Note: the PDK is modified. The flow below ran on IHP SG13G2 with a modified .lib file, in which the cells' delays, pin capacitances and power were randomly rescaled. The results are therefore not those of the original IHP SG13G2. The other PDK files (.lef, .gds, wire RC) are unchanged.

### config.mk
export PLATFORM = ihp-sg13g2
export DESIGN_NAME = mem_arbiter_flat
export DESIGN_NICKNAME = d
export VERILOG_FILES = /design/src/rtl/mem_arbiter_pkg.sv /design/src/rtl/mem_arbiter_if.sv /design/src/rtl/mem_arbiter_rr2.sv /design/src/rtl/mem_arbiter.sv /design/src/flat_wrapper.sv
export SDC_FILE = /design/constraint.sdc
export NUM_CORES = 1
export LEC_CHECK = 0
export ABC_AREA = 1
export BUFFER_PORTS_ARGS = -buffer_cell sg13g2_buf_2
export CORE_MARGIN = 20
export CORE_UTILIZATION = 53
export DETAILED_ROUTE_END_ITERATION = 7
export LIB_FILES = /design/modified/sg13g2_stdcell_typ_1p20V_25C.lib
export PLACE_DENSITY = 0.94
export SYNTH_ARGS = -nofsm -noshare
export SYNTH_HDL_FRONTEND = slang
export SYNTH_SLANG_ARGS = --single-unit
### constraint.sdc
create_clock -name clk -period 11 [get_ports clk]
set_input_delay 0 -clock clk [delete_from_list [all_inputs] [get_ports clk]]
set_output_delay 0 -clock clk [all_outputs]
set_load 0.02 [all_outputs]
### src/rtl/mem_arbiter_pkg.sv
// mem_arb_pkg: shared types and default widths for the fetch/data memory arbiter.
//   arb_state_t : arbiter FSM states
//   grant_t     : which requester owns the current memory transaction
package mem_arb_pkg;

    localparam int ADDR_W_DEF = 32;
    localparam int DATA_W_DEF = 32;

    typedef enum logic [1:0] {
        ARB_IDLE,   // nothing in flight, requests sampled here only
        ARB_IBUSY,  // fetch transaction waiting for m_ack
        ARB_DBUSY,  // data transaction waiting for m_ack
        ARB_RESP    // drdy pulse to the granted port
    } arb_state_t;

    typedef enum logic {
        GNT_I,
        GNT_D
    } grant_t;

endpackage

### src/rtl/mem_arbiter_if.sv
// mem_arbiter_if: bundles the fetch port (i_*), load/store port (d_*) and
// memory-side handshake (m_*) of the arbiter.
//   modport master : the arbiter's view (drives drdy/rdata and m_* request)
//   slave          : the environment's view (requesters + memory)
interface mem_arbiter_if #(
    parameter int ADDR_W = mem_arb_pkg::ADDR_W_DEF,
    parameter int DATA_W = mem_arb_pkg::DATA_W_DEF
);
    // fetch port
    logic                  i_req;
    logic [ADDR_W-1:0]     i_addr;
    logic                  i_drdy;
    logic [DATA_W-1:0]     i_rdata;
    // load/store port
    logic                  d_req;
    logic [ADDR_W-1:0]     d_addr;
    logic                  d_write;
    logic [DATA_W/8-1:0]   d_be;
    logic [DATA_W-1:0]     d_wdata;
    logic                  d_drdy;
    logic [DATA_W-1:0]     d_rdata;
    // memory side
    logic                  m_req;
    logic [ADDR_W-1:0]     m_addr;
    logic                  m_write;
    logic [DATA_W/8-1:0]   m_be;
    logic [DATA_W-1:0]     m_wdata;
    logic                  m_ack;
    logic [DATA_W-1:0]     m_rdata;

    modport master (
        input  i_req, i_addr,
        input  d_req, d_addr, d_write, d_be, d_wdata,
        input  m_ack, m_rdata,
        output i_drdy, i_rdata,
        output d_drdy, d_rdata,
        output m_req, m_addr, m_write, m_be, m_wdata
    );

    modport slave (
        output i_req, i_addr,
        output d_req, d_addr, d_write, d_be, d_wdata,
        output m_ack, m_rdata,
        input  i_drdy, i_rdata,
        input  d_drdy, d_rdata,
        input  m_req, m_addr, m_write, m_be, m_wdata
    );

endinterface

### src/rtl/mem_arbiter_rr2.sv
// arb_rr2: combinational two-way round-robin pick.
//   i_req, d_req : pending requests
//   last_grant   : port granted most recently
//   grant        : port to grant now (only meaningful when a request is pending)
module arb_rr2
    import mem_arb_pkg::*;
(
    input  logic   i_req,
    input  logic   d_req,
    input  grant_t last_grant,
    output grant_t grant
);

    always_comb begin
        grant = GNT_I;
        if (i_req && d_req)
            // contention: hand the memory to whoever did not have it last
            grant = (last_grant == GNT_I) ? GNT_D : GNT_I;
        else if (d_req)
            grant = GNT_D;
    end

endmodule

### src/rtl/mem_arbiter.sv
// mem_arbiter: shares one single-ported memory between the fetch port and the
// load/store port, one transaction at a time, alternating under contention.
//   clk, rst : clock, asynchronous active-high reset
//   bus      : mem_arbiter_if.master (i_* fetch, d_* data, m_* memory handshake)
// A transaction: grant in ARB_IDLE, hold m_req in ARB_IBUSY/ARB_DBUSY until
// m_ack, then one drdy cycle in ARB_RESP. Requests are only looked at in
// ARB_IDLE, so a request still held during ARB_RESP cannot be granted twice.
module mem_arbiter
    import mem_arb_pkg::*;
#(
    parameter int ADDR_W = ADDR_W_DEF,
    parameter int DATA_W = DATA_W_DEF
) (
    input  logic          clk,
    input  logic          rst,
    mem_arbiter_if.master bus
);

    localparam int BE_W = DATA_W / 8;

    arb_state_t state;
    grant_t     last_grant;
    grant_t     pick;

    // fetch addresses are word aligned; the low bits are dropped on purpose
    logic unused_i_addr_lo;
    assign unused_i_addr_lo = &{1'b0, bus.i_addr[1:0]};

    arb_rr2 u_rr2 (
        .i_req      (bus.i_req),
        .d_req      (bus.d_req),
        .last_grant (last_grant),
        .grant      (pick)
    );

    always_ff @(posedge clk or posedge rst) begin
        if (rst) begin
            state       <= ARB_IDLE;
            last_grant  <= GNT_I;       // data wins the first contention
            bus.m_req   <= 1'b0;
            bus.m_addr  <= '0;
            bus.m_write <= 1'b0;
            bus.m_be    <= '0;
            bus.m_wdata <= '0;
            bus.i_drdy  <= 1'b0;
            bus.i_rdata <= '0;
            bus.d_drdy  <= 1'b0;
            bus.d_rdata <= '0;
        end else begin
            // drdy is a single-cycle pulse raised on m_ack
            bus.i_drdy <= 1'b0;
            bus.d_drdy <= 1'b0;

            case (state)
                ARB_IDLE: begin
                    if (bus.i_req || bus.d_req) begin
                        last_grant <= pick;
                        bus.m_req  <= 1'b1;
                        if (pick == GNT_I) begin
                            bus.m_addr  <= {bus.i_addr[ADDR_W-1:2], 2'b00};
                            bus.m_be    <= {BE_W{1'b1}};
                            bus.m_write <= 1'b0;
                            bus.m_wdata <= '0;
                            state       <= ARB_IBUSY;
                        end else begin
                            bus.m_addr  <= bus.d_addr;
                            bus.m_be    <= bus.d_be;
                            bus.m_write <= bus.d_write;
                            bus.m_wdata <= bus.d_wdata;
                            state       <= ARB_DBUSY;
                        end
                    end
                end

                ARB_IBUSY: begin
                    if (bus.m_ack) begin
                        bus.i_rdata <= bus.m_rdata;
                        bus.i_drdy  <= 1'b1;
                        bus.m_req   <= 1'b0;
                        state       <= ARB_RESP;
                    end
                end

                ARB_DBUSY: begin
                    if (bus.m_ack) begin
                        // stores report zero rather than whatever the bus returns
                        bus.d_rdata <= bus.m_write ? '0 : bus.m_rdata;
                        bus.d_drdy  <= 1'b1;
                        bus.m_req   <= 1'b0;
                        state       <= ARB_RESP;
                    end
                end

                ARB_RESP: begin
                    // drdy is high this cycle; m_* fields keep the last values
                    state <= ARB_IDLE;
                end

                default: state <= ARB_IDLE;
            endcase
        end
    end

endmodule
### src/flat_wrapper.sv
// flat-port wrapper written by rule: the top's interface ports become plain ports
module mem_arbiter_flat import mem_arb_pkg::*;
#(
    parameter int ADDR_W = ADDR_W_DEF,
    parameter int DATA_W = DATA_W_DEF
)
  (clk, rst, bus_i_req, bus_i_addr, bus_d_req, bus_d_addr, bus_d_write, bus_d_be, bus_d_wdata, bus_m_ack, bus_m_rdata, bus_i_drdy, bus_i_rdata, bus_d_drdy, bus_d_rdata, bus_m_req, bus_m_addr, bus_m_write, bus_m_be, bus_m_wdata);
  mem_arbiter_if #(.ADDR_W(ADDR_W), .DATA_W(DATA_W)) bus_i ();
  input  logic clk;
  input  logic rst;
  input wire logic [$bits(bus_i.i_req)-1:0] bus_i_req;
  input wire logic [$bits(bus_i.i_addr)-1:0] bus_i_addr;
  input wire logic [$bits(bus_i.d_req)-1:0] bus_d_req;
  input wire logic [$bits(bus_i.d_addr)-1:0] bus_d_addr;
  input wire logic [$bits(bus_i.d_write)-1:0] bus_d_write;
  input wire logic [$bits(bus_i.d_be)-1:0] bus_d_be;
  input wire logic [$bits(bus_i.d_wdata)-1:0] bus_d_wdata;
  input wire logic [$bits(bus_i.m_ack)-1:0] bus_m_ack;
  input wire logic [$bits(bus_i.m_rdata)-1:0] bus_m_rdata;
  output wire logic [$bits(bus_i.i_drdy)-1:0] bus_i_drdy;
  output wire logic [$bits(bus_i.i_rdata)-1:0] bus_i_rdata;
  output wire logic [$bits(bus_i.d_drdy)-1:0] bus_d_drdy;
  output wire logic [$bits(bus_i.d_rdata)-1:0] bus_d_rdata;
  output wire logic [$bits(bus_i.m_req)-1:0] bus_m_req;
  output wire logic [$bits(bus_i.m_addr)-1:0] bus_m_addr;
  output wire logic [$bits(bus_i.m_write)-1:0] bus_m_write;
  output wire logic [$bits(bus_i.m_be)-1:0] bus_m_be;
  output wire logic [$bits(bus_i.m_wdata)-1:0] bus_m_wdata;
  assign bus_i.i_req = bus_i_req;
  assign bus_i.i_addr = bus_i_addr;
  assign bus_i.d_req = bus_d_req;
  assign bus_i.d_addr = bus_d_addr;
  assign bus_i.d_write = bus_d_write;
  assign bus_i.d_be = bus_d_be;
  assign bus_i.d_wdata = bus_d_wdata;
  assign bus_i.m_ack = bus_m_ack;
  assign bus_i.m_rdata = bus_m_rdata;
  assign bus_i_drdy = bus_i.i_drdy;
  assign bus_i_rdata = bus_i.i_rdata;
  assign bus_d_drdy = bus_i.d_drdy;
  assign bus_d_rdata = bus_i.d_rdata;
  assign bus_m_req = bus_i.m_req;
  assign bus_m_addr = bus_i.m_addr;
  assign bus_m_write = bus_i.m_write;
  assign bus_m_be = bus_i.m_be;
  assign bus_m_wdata = bus_i.m_wdata;
  mem_arbiter #(.ADDR_W(ADDR_W), .DATA_W(DATA_W)) u_core (.clk(clk), .rst(rst), .bus(bus_i));
endmodule
### ihp-sg13g2_excerpts/config.mk
# From ihp-sg13g2/config.mk (excerpt)
# A value set with ?= is a default, which the design's own settings replace.
export DONT_USE_CELLS += \
sg13g2_lgcp_1 \
sg13g2_sighold \
sg13g2_slgcp_1 \
sg13g2_dfrbp_2
export MIN_ROUTING_LAYER    ?= Metal2
export MAX_ROUTING_LAYER    ?= Metal5
### ihp-sg13g2_excerpts/tech.lef
# From ihp-sg13g2/lef/sg13g2_tech.lef (excerpt)
LAYER Metal2
  TYPE ROUTING ;
  DIRECTION VERTICAL ;
  PITCH 0.48 ;
  WIDTH 0.20 ;
END Metal2
LAYER Metal3
  TYPE ROUTING ;
  DIRECTION HORIZONTAL ;
  PITCH 0.42 ;
  WIDTH 0.20 ;
END Metal3
LAYER Metal4
  TYPE ROUTING ;
  DIRECTION VERTICAL ;
  PITCH 0.48 ;
  WIDTH 0.20 ;
END Metal4
LAYER Metal5
  TYPE ROUTING ;
  DIRECTION HORIZONTAL ;
  PITCH 0.42 ;
  WIDTH 0.20 ;
END Metal5
# From ihp-sg13g2/lef/sg13g2_stdcell.lef (excerpt)
SITE CoreSite
  CLASS CORE ;
  SIZE 0.48 BY 3.78 ;
END CoreSite
### ihp-sg13g2_excerpts/setRC.tcl
# From ihp-sg13g2/setRC.tcl (excerpt)
# Resistance in kohm and capacitance in pF, per um of wire. Final timing uses extracted values instead.
set_layer_rc -layer Metal2 -resistance 2.53519E-03 -capacitance 1.69121E-04
set_layer_rc -layer Metal3 -resistance 1.54329E-03 -capacitance 1.82832E-04
set_layer_rc -layer Metal4 -resistance 6.31424E-04 -capacitance 1.66454E-04
set_layer_rc -layer Metal5 -resistance 6.84051E-04 -capacitance 8.57431E-05
set_wire_rc -signal -resistance 2.07259E-03 -capacitance 1.73072E-04
set_wire_rc -clock -resistance 2.48603E-03 -capacitance 1.44812E-04
### ihp-sg13g2_excerpts/modified/cells.lib
/* Modified .lib (not the original IHP SG13G2 values) */
/* An excerpt, not the whole library; the values are the modified ones that the flow read. It holds,
   for a selection of cell families, the type with the most instances after synthesis (run 1). It
   also covers part of the worst setup path after synthesis (run 1). Delay tables are given for some
   arcs of that path, cut to the rows and columns near its slews and loads. Further tables are
   examples, with their first few index points only. Other cells, attributes and tables are omitted.
   */
/* /design/modified/sg13g2_stdcell_typ_1p20V_25C.lib (modified) */
library (sg13g2_stdcell_typ_1p20V_25C) {
  delay_model : table_lookup;
  capacitive_load_unit (1,pf);
  leakage_power_unit : "1pW";
  time_unit : "1ns";
  voltage_unit : "1V";
  nom_voltage : 1.2;
  power_lut_template (POWER_7x7ds1) {
    variable_1 : input_transition_time;
    variable_2 : total_output_net_capacitance;
  }
  lu_table_template (TIMING_DELAY_7x7ds1) {
    variable_1 : input_net_transition;
    variable_2 : total_output_net_capacitance;
  }
  power_lut_template (passive_POWER_7x1ds1) {
    variable_1 : input_transition_time;
  }
  cell (sg13g2_a21oi_1) {
    area : 9.072;
    cell_leakage_power : 109.898;
    pin (Y) {
      direction : "output";
      function : "!((A1*A2)+B1)";
      timing () {
        related_pin : "A1";
        timing_sense : negative_unate;
        timing_type : combinational;
        cell_rise (TIMING_DELAY_7x7ds1) {
          index_1 ("0.0186, 0.0966");
          index_2 ("0.001, 0.0234, 0.039");
          values ( \
            "0.0614524, 0.234101, 0.352044", \
            "0.0951686, 0.276622, 0.395121" \
          );
        }
      }
    }
    pin (A1) {
      direction : "input";
      capacitance : 0.00418935;
    }
    pin (A2) {
      direction : "input";
      capacitance : 0.00423879;
    }
    pin (B1) {
      direction : "input";
      capacitance : 0.00400082;
    }
  }
  cell (sg13g2_buf_2) {
    area : 9.072;
    cell_leakage_power : 141.605;
    pin (X) {
      direction : "output";
      function : "A";
    }
    pin (A) {
      direction : "input";
      capacitance : 0.00382412;
    }
  }
  cell (sg13g2_buf_4) {
    area : 14.5152;
    pin (X) {
      direction : "output";
      function : "A";
      timing () {
        related_pin : "A";
        timing_sense : positive_unate;
        timing_type : combinational;
        cell_rise (TIMING_DELAY_7x7ds1) {
          index_1 ("0.0186, 0.0966");
          index_2 ("0.001, 0.0936, 0.156");
          values ( \
            "0.077949, 0.161119, 0.209543", \
            "0.123818, 0.208289, 0.256462" \
          );
        }
      }
    }
    pin (A) {
      direction : "input";
      capacitance : 0.00540514;
    }
  }
  cell (sg13g2_dfrbpq_1) {
    area : 48.9888;
    cell_leakage_power : 428.833;
    pin (Q) {
      direction : "output";
      function : "IQ";
      timing () {
        related_pin : "CLK";
        timing_sense : non_unate;
        timing_type : rising_edge;
        cell_fall (TIMING_DELAY_7x7ds1) {
          index_1 ("0.0186, 0.0966, 0.174");
          index_2 ("0.0234, 0.039, 0.0648");
          values ( \
            "0.345045, 0.402156, 0.496417", \
            "0.407307, 0.464645, 0.558857", \
            "0.448977, 0.506251, 0.600433" \
          );
        }
      }
    }
    pin (CLK) {
      direction : "input";
      capacitance : 0.00407143;
      internal_power () {
        rise_power (passive_POWER_7x1ds1) {
          index_1 ("0.0186, 0.0966, 0.174");
          values ( \
            "0.0118201, 0.0114067, 0.011435" \
          );
        }
      }
    }
    pin (D) {
      direction : "input";
      capacitance : 0.00208684;
    }
    pin (RESET_B) {
      direction : "input";
      capacitance : 0.00747739;
    }
    ff (IQ,IQN) {
      clear : "RESET_B'";
      clocked_on : "CLK";
      next_state : "D";
    }
  }
  cell (sg13g2_inv_1) {
    area : 5.4432;
    cell_leakage_power : 30.8716;
    pin (Y) {
      direction : "output";
      function : "!(A)";
    }
    pin (A) {
      direction : "input";
      capacitance : 0.00355564;
    }
  }
  cell (sg13g2_inv_4) {
    area : 10.8864;
    pin (Y) {
      direction : "output";
      function : "!(A)";
      timing () {
        related_pin : "A";
        timing_sense : negative_unate;
        timing_type : combinational;
        cell_rise (TIMING_DELAY_7x7ds1) {
          index_1 ("0.0966, 0.174, 0.3294");
          index_2 ("0.001, 0.0936, 0.156");
          values ( \
            "0.0344833, 0.140775, 0.19082", \
            "0.0421477, 0.177977, 0.234038", \
            "0.0510095, 0.235534, 0.306145" \
          );
        }
      }
    }
    pin (A) {
      direction : "input";
      capacitance : 0.0139142;
    }
  }
  cell (sg13g2_nand2_1) {
    area : 7.2576;
    cell_leakage_power : 38.9979;
    pin (Y) {
      direction : "output";
      function : "!(A*B)";
      internal_power () {
        related_pin : "B";
        rise_power (POWER_7x7ds1) {
          index_1 ("0.0186, 0.0966");
          index_2 ("0.001, 0.0234, 0.039");
          values ( \
            "0.00130434, 0.001403, 0.00138649", \
            "0.00120234, 0.00131197, 0.00131545" \
          );
        }
      }
    }
    pin (A) {
      direction : "input";
      capacitance : 0.00343426;
    }
    pin (B) {
      direction : "input";
      capacitance : 0.00354396;
    }
  }
  cell (sg13g2_nand2_2) {
    area : 10.8864;
    pin (Y) {
      direction : "output";
      function : "!(A*B)";
      timing () {
        related_pin : "A";
        timing_sense : negative_unate;
        timing_type : combinational;
        cell_fall (TIMING_DELAY_7x7ds1) {
          index_1 ("0.0186, 0.0966");
          index_2 ("0.001, 0.0468, 0.078");
          values ( \
            "0.0360867, 0.167033, 0.25348", \
            "0.0632635, 0.220851, 0.308348" \
          );
        }
      }
    }
    pin (A) {
      direction : "input";
      capacitance : 0.00665403;
    }
    pin (B) {
      direction : "input";
      capacitance : 0.00679862;
    }
  }
  cell (sg13g2_nor2_1) {
    area : 7.2576;
    cell_leakage_power : 48.0956;
    pin (Y) {
      direction : "output";
      function : "!(A+B)";
    }
    pin (A) {
      direction : "input";
      capacitance : 0.00437858;
    }
    pin (B) {
      direction : "input";
      capacitance : 0.00420345;
    }
  }
  cell (sg13g2_nor2_2) {
    area : 10.8864;
    pin (Y) {
      direction : "output";
      function : "!(A+B)";
      timing () {
        related_pin : "B";
        timing_sense : negative_unate;
        timing_type : combinational;
        cell_rise (TIMING_DELAY_7x7ds1) {
          index_1 ("0.0186, 0.0966");
          index_2 ("0.001, 0.0234, 0.039");
          values ( \
            "0.0350988, 0.112228, 0.163822", \
            "0.0582909, 0.150563, 0.203315" \
          );
        }
      }
    }
    pin (A) {
      direction : "input";
      capacitance : 0.00835678;
    }
    pin (B) {
      direction : "input";
      capacitance : 0.00807022;
    }
  }
  cell (sg13g2_o21ai_1) {
    area : 9.072;
    cell_leakage_power : 82.316;
    pin (Y) {
      direction : "output";
      function : "!((A1+A2)*B1)";
      timing () {
        related_pin : "A2";
        timing_sense : negative_unate;
        timing_type : combinational;
        cell_rise (TIMING_DELAY_7x7ds1) {
          index_1 ("0.0186, 0.0966");
          index_2 ("0.001, 0.0234");
          values ( \
            "0.0555596, 0.205546", \
            "0.0835025, 0.239392" \
          );
        }
      }
      internal_power () {
        related_pin : "B1";
        rise_power (POWER_7x7ds1) {
          index_1 ("0.0186, 0.0966, 0.174");
          index_2 ("0.001, 0.0234");
          values ( \
            "0.00112199, 0.00146223", \
            "0.00102038, 0.00130586", \
            "0.00111862, 0.00121003" \
          );
        }
      }
    }
    pin (A1) {
      direction : "input";
      capacitance : 0.00340527;
    }
    pin (A2) {
      direction : "input";
      capacitance : 0.00337401;
    }
    pin (B1) {
      direction : "input";
      capacitance : 0.00324173;
    }
  }
  cell (sg13g2_xnor2_1) {
    area : 14.5152;
    cell_leakage_power : 144.128;
    pin (Y) {
      direction : "output";
      function : "!(A^B)";
      timing () {
        related_pin : "A";
        timing_sense : non_unate;
        timing_type : combinational;
        cell_rise (TIMING_DELAY_7x7ds1) {
          index_1 ("0.0186, 0.0966, 0.174");
          index_2 ("0.001, 0.0234");
          values ( \
            "0.0620116, 0.212513", \
            "0.0934091, 0.249185", \
            "0.112914, 0.280858" \
          );
        }
      }
    }
    pin (A) {
      direction : "input";
      capacitance : 0.00792672;
    }
    pin (B) {
      direction : "input";
      capacitance : 0.00717452;
    }
  }
}
Results with the modified .lib:
-- Cells and area after synthesis (run 1), for the excerpt's cell types
- cells by type (cell type ; count ; total area (µm²)):
    o21ai_1 ; 174 ; 1578.5
    dfrbpq_1 ; 139 ; 6809.4
    inv_1 ; 108 ; 587.9
    nand2_1 ; 97 ; 704.0
    nor2_1 ; 31 ; 225.0
    buf_2 ; 20 ; 181.4
    nand2_2 ; 4 ; 43.5
    buf_4 ; 3 ; 43.5
    inv_4 ; 3 ; 32.7
    nor2_2 ; 3 ; 32.7
    xnor2_1 ; 1 ; 14.5
    a21oi_1 ; 1 ; 9.1
    other types (4) ; 54 ; 685.8
    all cells ; 638 ; 10948.1

-- Worst setup path after synthesis (run 1), arc by arc
Ideal clock, no wire load.
- path kind: reg-to-reg
- launch clock arrival: 0.0000 ns
- arc by arc (cell type ; pins ; transitions ; input slew (ns) ; fanout ; output load (pF) ; arc delay (ns) ; output arrival (ns)):
    dfrbpq_1 ; CLK -> Q ; rise -> fall ; 0.0000 ; 5 ; 0.0348 ; 0.3718 ; 0.3718
    inv_4 ; A -> Y ; fall -> rise ; 0.1856 ; 4 ; 0.0215 ; 0.0737 ; 0.4455
    nand2_2 ; A -> Y ; rise -> fall ; 0.0618 ; 1 ; 0.0079 ; 0.0730 ; 0.5185
    nor2_2 ; B -> Y ; fall -> rise ; 0.0563 ; 1 ; 0.0056 ; 0.0638 ; 0.5823
    buf_4 ; A -> X ; rise -> rise ; 0.0542 ; 7 ; 0.0330 ; 0.1278 ; 0.7101
    nand2_2 ; A -> Y ; rise -> fall ; 0.0556 ; 1 ; 0.0123 ; 0.0844 ; 0.7945
    buf_8 ; A -> X ; fall -> fall ; 0.0706 ; 8 ; 0.0528 ; 0.1169 ; 0.9114
    buf_8 ; A -> X ; fall -> fall ; 0.0403 ; 10 ; 0.0318 ; 0.0927 ; 1.0042
    o21ai_1 ; A2 -> Y ; fall -> rise ; 0.0309 ; 1 ; 0.0021 ; 0.0672 ; 1.0714
- arrival time: 1.0714 ns
- data required time: 10.7896 ns
- slack: 9.7182 ns

Results with the modified .lib:
==> flow_metrics.tcl, run 1 <==
set metrics [dict create \
    drtPass1Iterations 5 \
    hold_viol_final 0 \
    tns_ns 0 \
    worstReg2RegStart "u_core.state[0]" \
    grt_pass1_wl_um 58400 \
    placeableCoreArea_mm2 0.0201 \
    cts_tree "built" \
    cp-end-kind "flop" \
    dr.first_iter.drc_count 931 \
    dr_wl_metal3_um 17400 \
    die_w_um 184 \
    final_max_slew_viol_count 0 \
    routedWlPerCell_um 35.0 \
    crit_path_max_fanout 8 \
    gp_congestion 0.649 \
    use_metal3_pct 23.8 \
    clock_latency_ns 0.48 \
    synthesis.nets 776 \
    yosys.cell_types.count 16 \
    ys_warn_count 1 \
    cts_buffer_depth 3 \
    drv_fanout 1 \
    cts_made_buffers 49 \
    cp.required_ns 11.28 \
    yosysSeqAreaShare_pct 62.2 \
    grtUsageTotal_pct 15.8 \
    io_buffer_count 271 \
    grt_pass1_vias 7090 \
    ir_worst_vdd_v 0.00336 \
    hold_path_class "in -> reg" \
    leakage_nw 305 \
    avgSynthCellArea_um2 17.2 \
    ys_ff_latch 139 \
    p_per_area_mw_per_mm2 155 \
    crit_type "reg -> reg" \
    holdCritStartpoint "bus_i_req" \
    use_metal2_pct 39.0 \
    cts_sinks 139 \
    outcome "complete, but fails checks" \
    hpwlAfterDp_um 22100 \
    grt_overflow 0 \
    final_cell_mix "buf_2, o21ai_1, dfrbpq_1" \
    r2r_slack_ns 8.11 \
    max_freq_mhz 346 \
    cap_violations 0 \
    syn_to_final_growth_pct 57.5 \
    cts_setup_buffers 0 \
    wl_metal2_um 18400 \
    std_cell_rows 37 \
    period_share_pct 26.3 \
    drtAntennaViolNets 0 \
    grt_antenna_before_repair 0 \
    htree_levels 5 \
    grt_most_used_layer "Metal2" \
    die_y_um 184 \
    finalSetupViolCount 0 \
    start_util_pct 54.5 \
    grt_util_metal4_pct 2.51 \
    route.metal4.wl_um 4140 \
    grt_setup_unrepaired "false" \
    final_common_cell "buf_2" \
    layout-drive-gt1-share_pct 29.9 \
    wl_um 40000 \
    violations "fanout limit" \
    reg2reg_to "u_core.bus.m_addr[12]" \
    grt_max_degree 17 \
    drc_errors 0 \
    skew_ns 0.00757 \
    whs_endpoint "u_core.state[0]" \
    syn-cell-area_mm2 0.0109 \
    num_tap_cells 0 \
    path_clk_slew_ns 0.03 \
    postSynthCellCount 638 \
    utilization_pct 85.9 \
    fin_crit_ns 2.89 \
    insertedDiodeCount 0 \
    arrival_ns 3.17 \
    via_count 7151 \
    reg2regPathDepth 12 \
    cp-start-kind "flop" \
    cts-root-buf "buf_8" \
    maxSlewHeadroom_pct 85.0 \
    hold_depth 5 \
    fin_nets 1274 \
    dieArea_mm2 0.0338 \
    vias_per_cell 6.25 \
    io_pins 274 \
    tightestPinTransition_ns 0.376 \
]
-- cell type report --
class	count	area, um^2
flip-flops and latches	139	6810
repair buffers	487	5270
multi-input cells	347	2930
fillers	520	2830
clock buffers	60	1600
inverters	112	628
-- timing repair --
action / in CTS / in global routing
endpoints found under the hold margin: 136 / 0
gates resized for setup: 0 / 0
hold buffers: 137 / 0
endpoints found under the setup margin: 0 / 0
-- worst max-delay path by stage --
stage                               start                      to  depth (start not counted)
after floorplan                       rst       u_core.bus.d_drdy                          1
after detailed placement  u_core.state[0]  u_core.bus.m_wdata[11]                         11
after global routing      u_core.state[0]   u_core.bus.m_addr[12]                         12
final                     u_core.state[0]   u_core.bus.m_addr[12]                         12
after CTS                 u_core.state[0]   u_core.bus.m_addr[12]                         12
after global placement    u_core.state[0]  u_core.bus.m_wdata[19]                         11
-- stage by stage --
step | std cells | cell area [um^2] | setup slack [ns] | hold slack, ns | total power [mW]
after floorplan | 638 | 10900 | 6.41 | 0.137 | 1.52
after global placement | 948 | 13400 | 8.83 | 0.216 | 1.74
after detailed placement | 948 | 13400 | 8.79 | 0.218 | 1.77
after CTS | 1145 | 17200 | 8.35 | 0.0281 | 2.60
after global routing | 1145 | 17200 | 8.02 | 0.0988 | 2.76
final | 1145 | 17200 | 8.11 | 0.122 | 2.68
-- cells by family after synthesis --
| logic type | share of synthesized area [%] |
|---|---|
| buffers and inverters | 11.0 |
| XOR/XNOR | 0.133 |
| AO/OA/AOI/OAI | 14.5 |
| flip-flops | 62.2 |
| AND/OR/NAND/NOR | 12.2 |
-- per-layer routing --
metal,part of all wire (%),up-vias
Metal1,-,3152
Metal2,46,3373
Metal3,43,606
Metal4,10,20
Metal5,0.22,-
-- critical path, cell delays in order, from the launching register on --
cell and delay [ns]:
dfrbpq_1 0.46, inv_4 0.10, nand2_2 0.07, nor2_2 0.09
inv_2 0.08, buf_1 0.21, buf_1 0.23, buf_1 0.25
buf_1 0.27, buf_1 0.27, nand2_1 0.15, o21ai_1 0.07
dlygate4sd3_1 0.44
-- cells in the mapped netlist --
cell type | count | area share, %
xnor2_1 | 1 | 0.13
buf_1 | 3 | 0.20
nand2_1 | 97 | 6.4
nor2_2 | 3 | 0.30
inv_2 | 1 | 0.066
inv_1 | 108 | 5.4
a21oi_1 | 1 | 0.083
o21ai_1 | 174 | 14
nand2_2 | 4 | 0.40
nand3_1 | 36 | 3.0
dfrbpq_1 | 139 | 62
inv_4 | 3 | 0.30
buf_4 | 3 | 0.40
buf_8 | 14 | 3.0
buf_2 | 20 | 1.7
nor2_1 | 31 | 2.1
-- power breakdown --
group,internal (mW),switching (mW)
Clock,0.459,0.254
Combinational,0.296,0.481
Sequential,1.07,0.115
-- flip-flops by register name, indices dropped and copies added, names as in the netlist --
signal,cells
u_core.last_grant,1
u_core.bus.m_req,1
u_core.bus.d_rdata,32
u_core.bus.i_rdata,32
u_core.bus.m_wdata,32
u_core.bus.m_write,1
u_core.bus.m_addr,32
u_core.bus.i_drdy,1
u_core.bus.d_drdy,1
u_core.state,2
u_core.bus.m_be,4
No activity file was read; power rests on OpenSTA's default activity.
==> run 2: changes to the inputs <==
--- a/config.mk
+++ b/config.mk
@@ -8,10 +8,10 @@
 export ABC_AREA = 1
 export BUFFER_PORTS_ARGS = -buffer_cell sg13g2_buf_2
 export CORE_MARGIN = 20
-export CORE_UTILIZATION = 53
+export CORE_UTILIZATION = 49
 export DETAILED_ROUTE_END_ITERATION = 7
 export LIB_FILES = /design/modified/sg13g2_stdcell_typ_1p20V_25C.lib
-export PLACE_DENSITY = 0.94
+export PLACE_DENSITY = 0.88
 export SYNTH_ARGS = -nofsm -noshare
 export SYNTH_HDL_FRONTEND = slang
 export SYNTH_SLANG_ARGS = --single-unit
==> constraint.sdc (replaced) <==
create_clock -name clk -period 2.93 [get_ports clk]
set_input_delay 0 -clock clk [delete_from_list [all_inputs] [get_ports clk]]
set_output_delay 0 -clock clk [all_outputs]
set_load 0.02 [all_outputs]
Results with the modified .lib:
==> flow_metrics.tcl, run 2 (same netlist as run 1, synthesis figures left out) <==
set metrics [dict create \
    use_metal2_pct 38.7 \
    num_tap_cells 0 \
    arrival_ns 2.82 \
    fin_area_mm2 0.0172 \
    cts_tree "built" \
    maxSlewHeadroom_pct 80.8 \
    reg2regPathDepth 10 \
    dp.cells 948 \
    dr.first_iter.drc_count 764 \
    fin_crit_ns 2.54 \
    ff_latch_area_mm2 0.00681 \
    hold_path_class "in -> reg" \
    startpoint "u_core.state[0]" \
    switching_share_pct 31.8 \
    cp_common_cell "buf_1" \
    fin_nets 1271 \
    use_metal3_pct 19.6 \
    r2r_slack_ns 0.39 \
    max_freq_mhz 393 \
    post_dp_cell_area_mm2 0.0134 \
    crit_type "reg -> reg" \
    path_clk_slew_ns 0.03 \
    drv_fanout 1 \
    violations "fanout limit" \
    grt_max_degree 17 \
    pwr-share-seq_pct 44.3 \
    fill_cells 678 \
    holdCritStartpoint "bus_d_req" \
    cap_violations 0 \
    die_w_um 189 \
    slowest_stage "dlygate4sd3_1" \
    whs_endpoint "u_core.state[1]" \
    cts_resized 0 \
    start_util_pct 51.1 \
    drc_errors 0 \
    vias_per_cell 6.23 \
    finalNonFillerCells 1142 \
    hold_viol_final 0 \
    hpwlAfterDp_um 22400 \
    ir_worst_vdd_v 0.0107 \
    clock_latency_ns 0.49 \
    grtUsageTotal_pct 14.6 \
    final_cell_mix "buf_2, o21ai_1, dfrbpq_1" \
    p_sw_mw 3.20 \
    leakage_nw 368 \
    tightestPinTransition_ns 0.480 \
    cts_made_buffers 49 \
    io_pins 274 \
    final_common_cell "buf_2" \
    cp-end-kind "flop" \
    fin_ws_ns 0.386 \
    crit_path_max_fanout 8 \
    grt_util_metal4_pct 2.61 \
    hold_depth 5 \
    gp_congestion 0.640 \
    drtPass1Iterations 5 \
    cp-start-kind "flop" \
    skew_ns 0.0158 \
    period_share_pct 86.8 \
    final_max_slew_viol_count 0 \
    dieArea_mm2 0.0359 \
    grt_setup_unrepaired "false" \
    htree_levels 5 \
    die_y_um 189 \
    drtAntennaViolNets 0 \
    grt_most_used_layer "Metal2" \
    routedWlPerCell_um 35.0 \
    multi_input_comb_area_mm2 0.00293 \
    cp.required_ns 3.21 \
    crit_chain "inv_4 > nand2_2 > nor2_2 > buf_1 > buf_1 > buf_1 > buf_1 > o21ai_1 > o21ai_1 > dlygate4sd3_1" \
    reg2reg_to "u_core.bus.m_addr[14]" \
    cts_buffer_depth 3 \
    comb_power_share_pct 28.7 \
    worstReg2RegStart "u_core.state[0]" \
    pwr-share-clk_pct 27.0 \
    grt_pass1_vias 6905 \
    std_cell_rows 38 \
    outcome "complete, but fails checks" \
    grt_pass1_wl_um 57800 \
    tns_ns 0 \
    placeableCoreArea_mm2 0.0214 \
    cts_sinks 139 \
    cpPeakStageDelay_ns 0.46 \
    p_int_mw 6.86 \
    layout-drive-gt1-share_pct 30.2 \
    grt_overflow 0 \
    cts-root-buf "buf_8" \
    io_buffer_count 271 \
    finalSetupViolCount 0 \
    p_per_area_mw_per_mm2 584 \
    dp_slack_ns 0.975 \
    grt_antenna_before_repair 0 \
    syn_to_final_growth_pct 57.2 \
    wl_um 40000 \
    insertedDiodeCount 0 \
    via_count 7119 \
]
==> run 2: changes by cell type in the layout (fill, tap and decap cells not counted), sizes merged <==
cell	delta
dlygate4sd3	-3
==> run 2: worst max-delay path by stage <==
stage          depth (start not counted)                      to
6_report                              10   u_core.bus.m_addr[14]
5_1_grt                               10   u_core.bus.m_addr[14]
4_1_cts                               10    u_core.bus.m_addr[3]
3_5_place_dp                           8  u_core.bus.m_wdata[11]
3_3_place_gp                           9    u_core.bus.m_addr[3]
2_1_floorplan                          1       u_core.bus.d_drdy
==> run 2: power groups by stage <==
stage	clock network (mW)	registers (mW)	logic, mW
after floorplan	0	4.79	0.895
after global placement	0	4.36	2.20
after detailed placement	0	4.39	2.26
after CTS	2.65	4.38	2.71
after global routing	2.81	4.49	3.07
final	2.72	4.45	2.89
==> run 2: what timing repair did <==
action,4_1_cts,5_1_grt
endpoints found under the hold margin,135,0
hold buffers,134,0
setup buffers,0,0
==> run 2: worst max-delay path: cells and delay by family, from the launching register on <==
| kind | cells | cell delay, ns |
|---|---|---|
| compound gates | 2 | 0.27 |
| buf+inv | 6 | 1.48 |
| flops | 1 | 0.41 |
| simple gates | 2 | 0.19 |
==> run 2: metrics by stage <==
step                      power, mW  hold slack, ns  utilization, %
after global placement         6.56           0.214            62.6
after detailed placement       6.65           0.217            62.6
after CTS                      9.75          0.0114            80.2
after floorplan                5.68           0.137               -
final                          10.1          0.0505            80.2
after global routing           10.4          0.0474            80.2
==> run 2: metal layers <==
metal,wire length [um],vias to the layer above
Metal1,-,3137
Metal5,28,-
Metal2,20200,3404
Metal4,4140,9
Metal3,15600,569
==> run 2: cell type report <==
class                      count  share of cell area (%)
sequential                   139                    39.6
timing repair buffer         484                    30.4
multi-input combinational    347                    17.1
clock buffer                  60                    9.32
inverter                     112                    3.66
==> run 3: changes to the inputs <==
--- a/config.mk
+++ b/config.mk
@@ -12,6 +12,7 @@
 export DETAILED_ROUTE_END_ITERATION = 7
 export LIB_FILES = /design/modified/sg13g2_stdcell_typ_1p20V_25C.lib
 export PLACE_DENSITY = 0.88
+export REMOVE_ABC_BUFFERS = 1
 export SYNTH_ARGS = -nofsm -noshare
 export SYNTH_HDL_FRONTEND = slang
 export SYNTH_SLANG_ARGS = --single-unit
Results with the modified .lib:
==> flow_metrics.tcl, run 3 (same netlist as run 1, synthesis figures left out) <==
set metrics [dict create \
    crit_path_max_fanout 8 \
    cts_made_buffers 49 \
    dr.first_iter.drc_count 707 \
    cts_tree "built" \
    dp.cells 944 \
    crit_type "reg -> reg" \
    arrival_ns 2.84 \
    final_common_cell "buf_2" \
    route.metal4.wl_um 4040 \
    p_int_mw 6.85 \
    io_buffer_count 271 \
    htree_levels 5 \
    die_w_um 189 \
    grt_max_degree 17 \
    violations "fanout limit" \
    skew_ns 0.0144 \
    utilization_pct 80.2 \
    hpwlAfterDp_um 22100 \
    outcome "complete, but fails checks" \
    hold_path_class "in -> reg" \
    final_cell_mix "buf_2, o21ai_1, dfrbpq_1" \
    fill_cells 676 \
    finalSetupViolCount 0 \
    gp_congestion 0.625 \
    cp-start-kind "flop" \
    clock_latency_ns 0.48 \
    leakage_nw 372 \
    io_pins 274 \
    grt_pass1_wl_um 55600 \
    drv_fanout 1 \
    wl_metal2_um 19200 \
    fin_nets 1268 \
    period_share_pct 87.4 \
    hold_viol_final 0 \
    cts_buffer_depth 3 \
    topRoutingLayerUsed "Metal5" \
    syn_to_final_growth_pct 57.1 \
    total_power_mw 10.0 \
    p_sw_mw 3.15 \
    cts-root-buf "buf_8" \
    pwr-share-seq_pct 44.3 \
    start_util_pct 51.1 \
    finalNonFillerCells 1139 \
    max_freq_mhz 390 \
    grt_pass1_vias 6804 \
    dr_wl_metal3_um 15400 \
    routedWlPerCell_um 34.1 \
    fin_ws_ns 0.369 \
    path_clk_slew_ns 0.03 \
    ir_worst_vdd_v 0.00549 \
    switching_share_pct 31.5 \
    pwr-share-clk_pct 26.9 \
    comb_power_share_pct 28.8 \
    cts_sinks 139 \
    dp_slack_ns 1.01 \
    num_tap_cells 0 \
    tightestPinTransition_ns 0.409 \
    drc_errors 0 \
    dieArea_mm2 0.0359 \
    fin_crit_ns 2.56 \
    grt_setup_unrepaired "false" \
    cp-end-kind "flop" \
    final_max_slew_viol_count 0 \
    p_per_area_mw_per_mm2 582 \
    std_cell_rows 38 \
    grtUsageTotal_pct 14.0 \
    drtPass1Iterations 5 \
    via_count 7069 \
    layout-drive-gt1-share_pct 30.6 \
    tns_ns 0 \
    insertedDiodeCount 0 \
    placeableCoreArea_mm2 0.0214 \
    grt_overflow 0 \
    grt_antenna_before_repair 0 \
    drtAntennaViolNets 0 \
    cap_violations 0 \
    wl_um 38900 \
    cp.required_ns 3.20 \
    die_y_um 189 \
    maxSlewHeadroom_pct 83.7 \
    vias_per_cell 6.21 \
]
## run 3: power groups by stage
| stage | Combinational (mW) | Sequential, mW | Clock [mW] |
|---|---|---|---|
| finish | 2.88 | 4.43 | 2.69 |
| global route | 3.05 | 4.48 | 2.79 |
| CTS | 2.69 | 4.38 | 2.66 |
| detailed placement | 2.26 | 4.38 | 0 |
| global placement | 2.19 | 4.35 | 0 |
| floorplan | 0.717 | 4.81 | 0 |
## run 3: metal layers
| layer | vias to the layer above | GRT usage, % |
|---|---|---|
| Metal4 | 24 | 2.29 |
| Metal5 | - | 0 |
| Metal1 | 3136 | - |
| Metal2 | 3366 | 36.6 |
| Metal3 | 543 | 19.3 |
## run 3: path summary, 6_finish.rpt
kind	to	slack, ns	depth (start not counted)	start
worst max-delay path	u_core.bus.m_addr[10]	0.37	10	u_core.state[0]
worst min-delay path	u_core.state[0]	0.11	5	bus_i_req
worst max register to register	u_core.bus.m_addr[10]	0.37	10	u_core.state[0]
worst min register to register	u_core.bus.i_rdata[7]	0.46	2	u_core.bus.i_rdata[7]
max in group asynchronous	u_core.bus.i_rdata[11]	1.80	5	rst
min in group asynchronous	u_core.bus.i_rdata[5]	0.22	3	rst
## run 3: area by class of cell
| cell class | count | area [um^2] | area share (%) |
|---|---|---|---|
| flip-flops and latches | 139 | 6810 | 39.6 |
| repair buffers | 481 | 5220 | 30.4 |
| inverters | 112 | 628 | 3.65 |
| clock buffers | 60 | 1600 | 9.33 |
| multi-input cells | 347 | 2930 | 17.1 |
## run 3: stage by stage
stage	instance area (um^2)	hold slack [ns]
2_1_floorplan	10400	0.138
3_3_place_gp	13400	0.214
3_5_place_dp	13400	0.217
4_1_cts	17200	0.0731
5_1_grt	17200	0.0934
6_report	17200	0.107
## run 3: critical path, stage by stage, from the launching register on
cell and delay, ns:
dfrbpq_1 0.43, inv_4 0.09, nand2_2 0.09, nor2_2 0.17, buf_1 0.25, buf_1 0.25, buf_1 0.21, buf_1 0.21
o21ai_1 0.11, o21ai_1 0.11, dlygate4sd3_1 0.44
## run 3: what timing repair did
item | CTS | global route
setup buffers | 0 | 0
hold endpoints to repair | 137 | 0
gates resized for setup | 0 | 0
hold buffers | 135 | 0
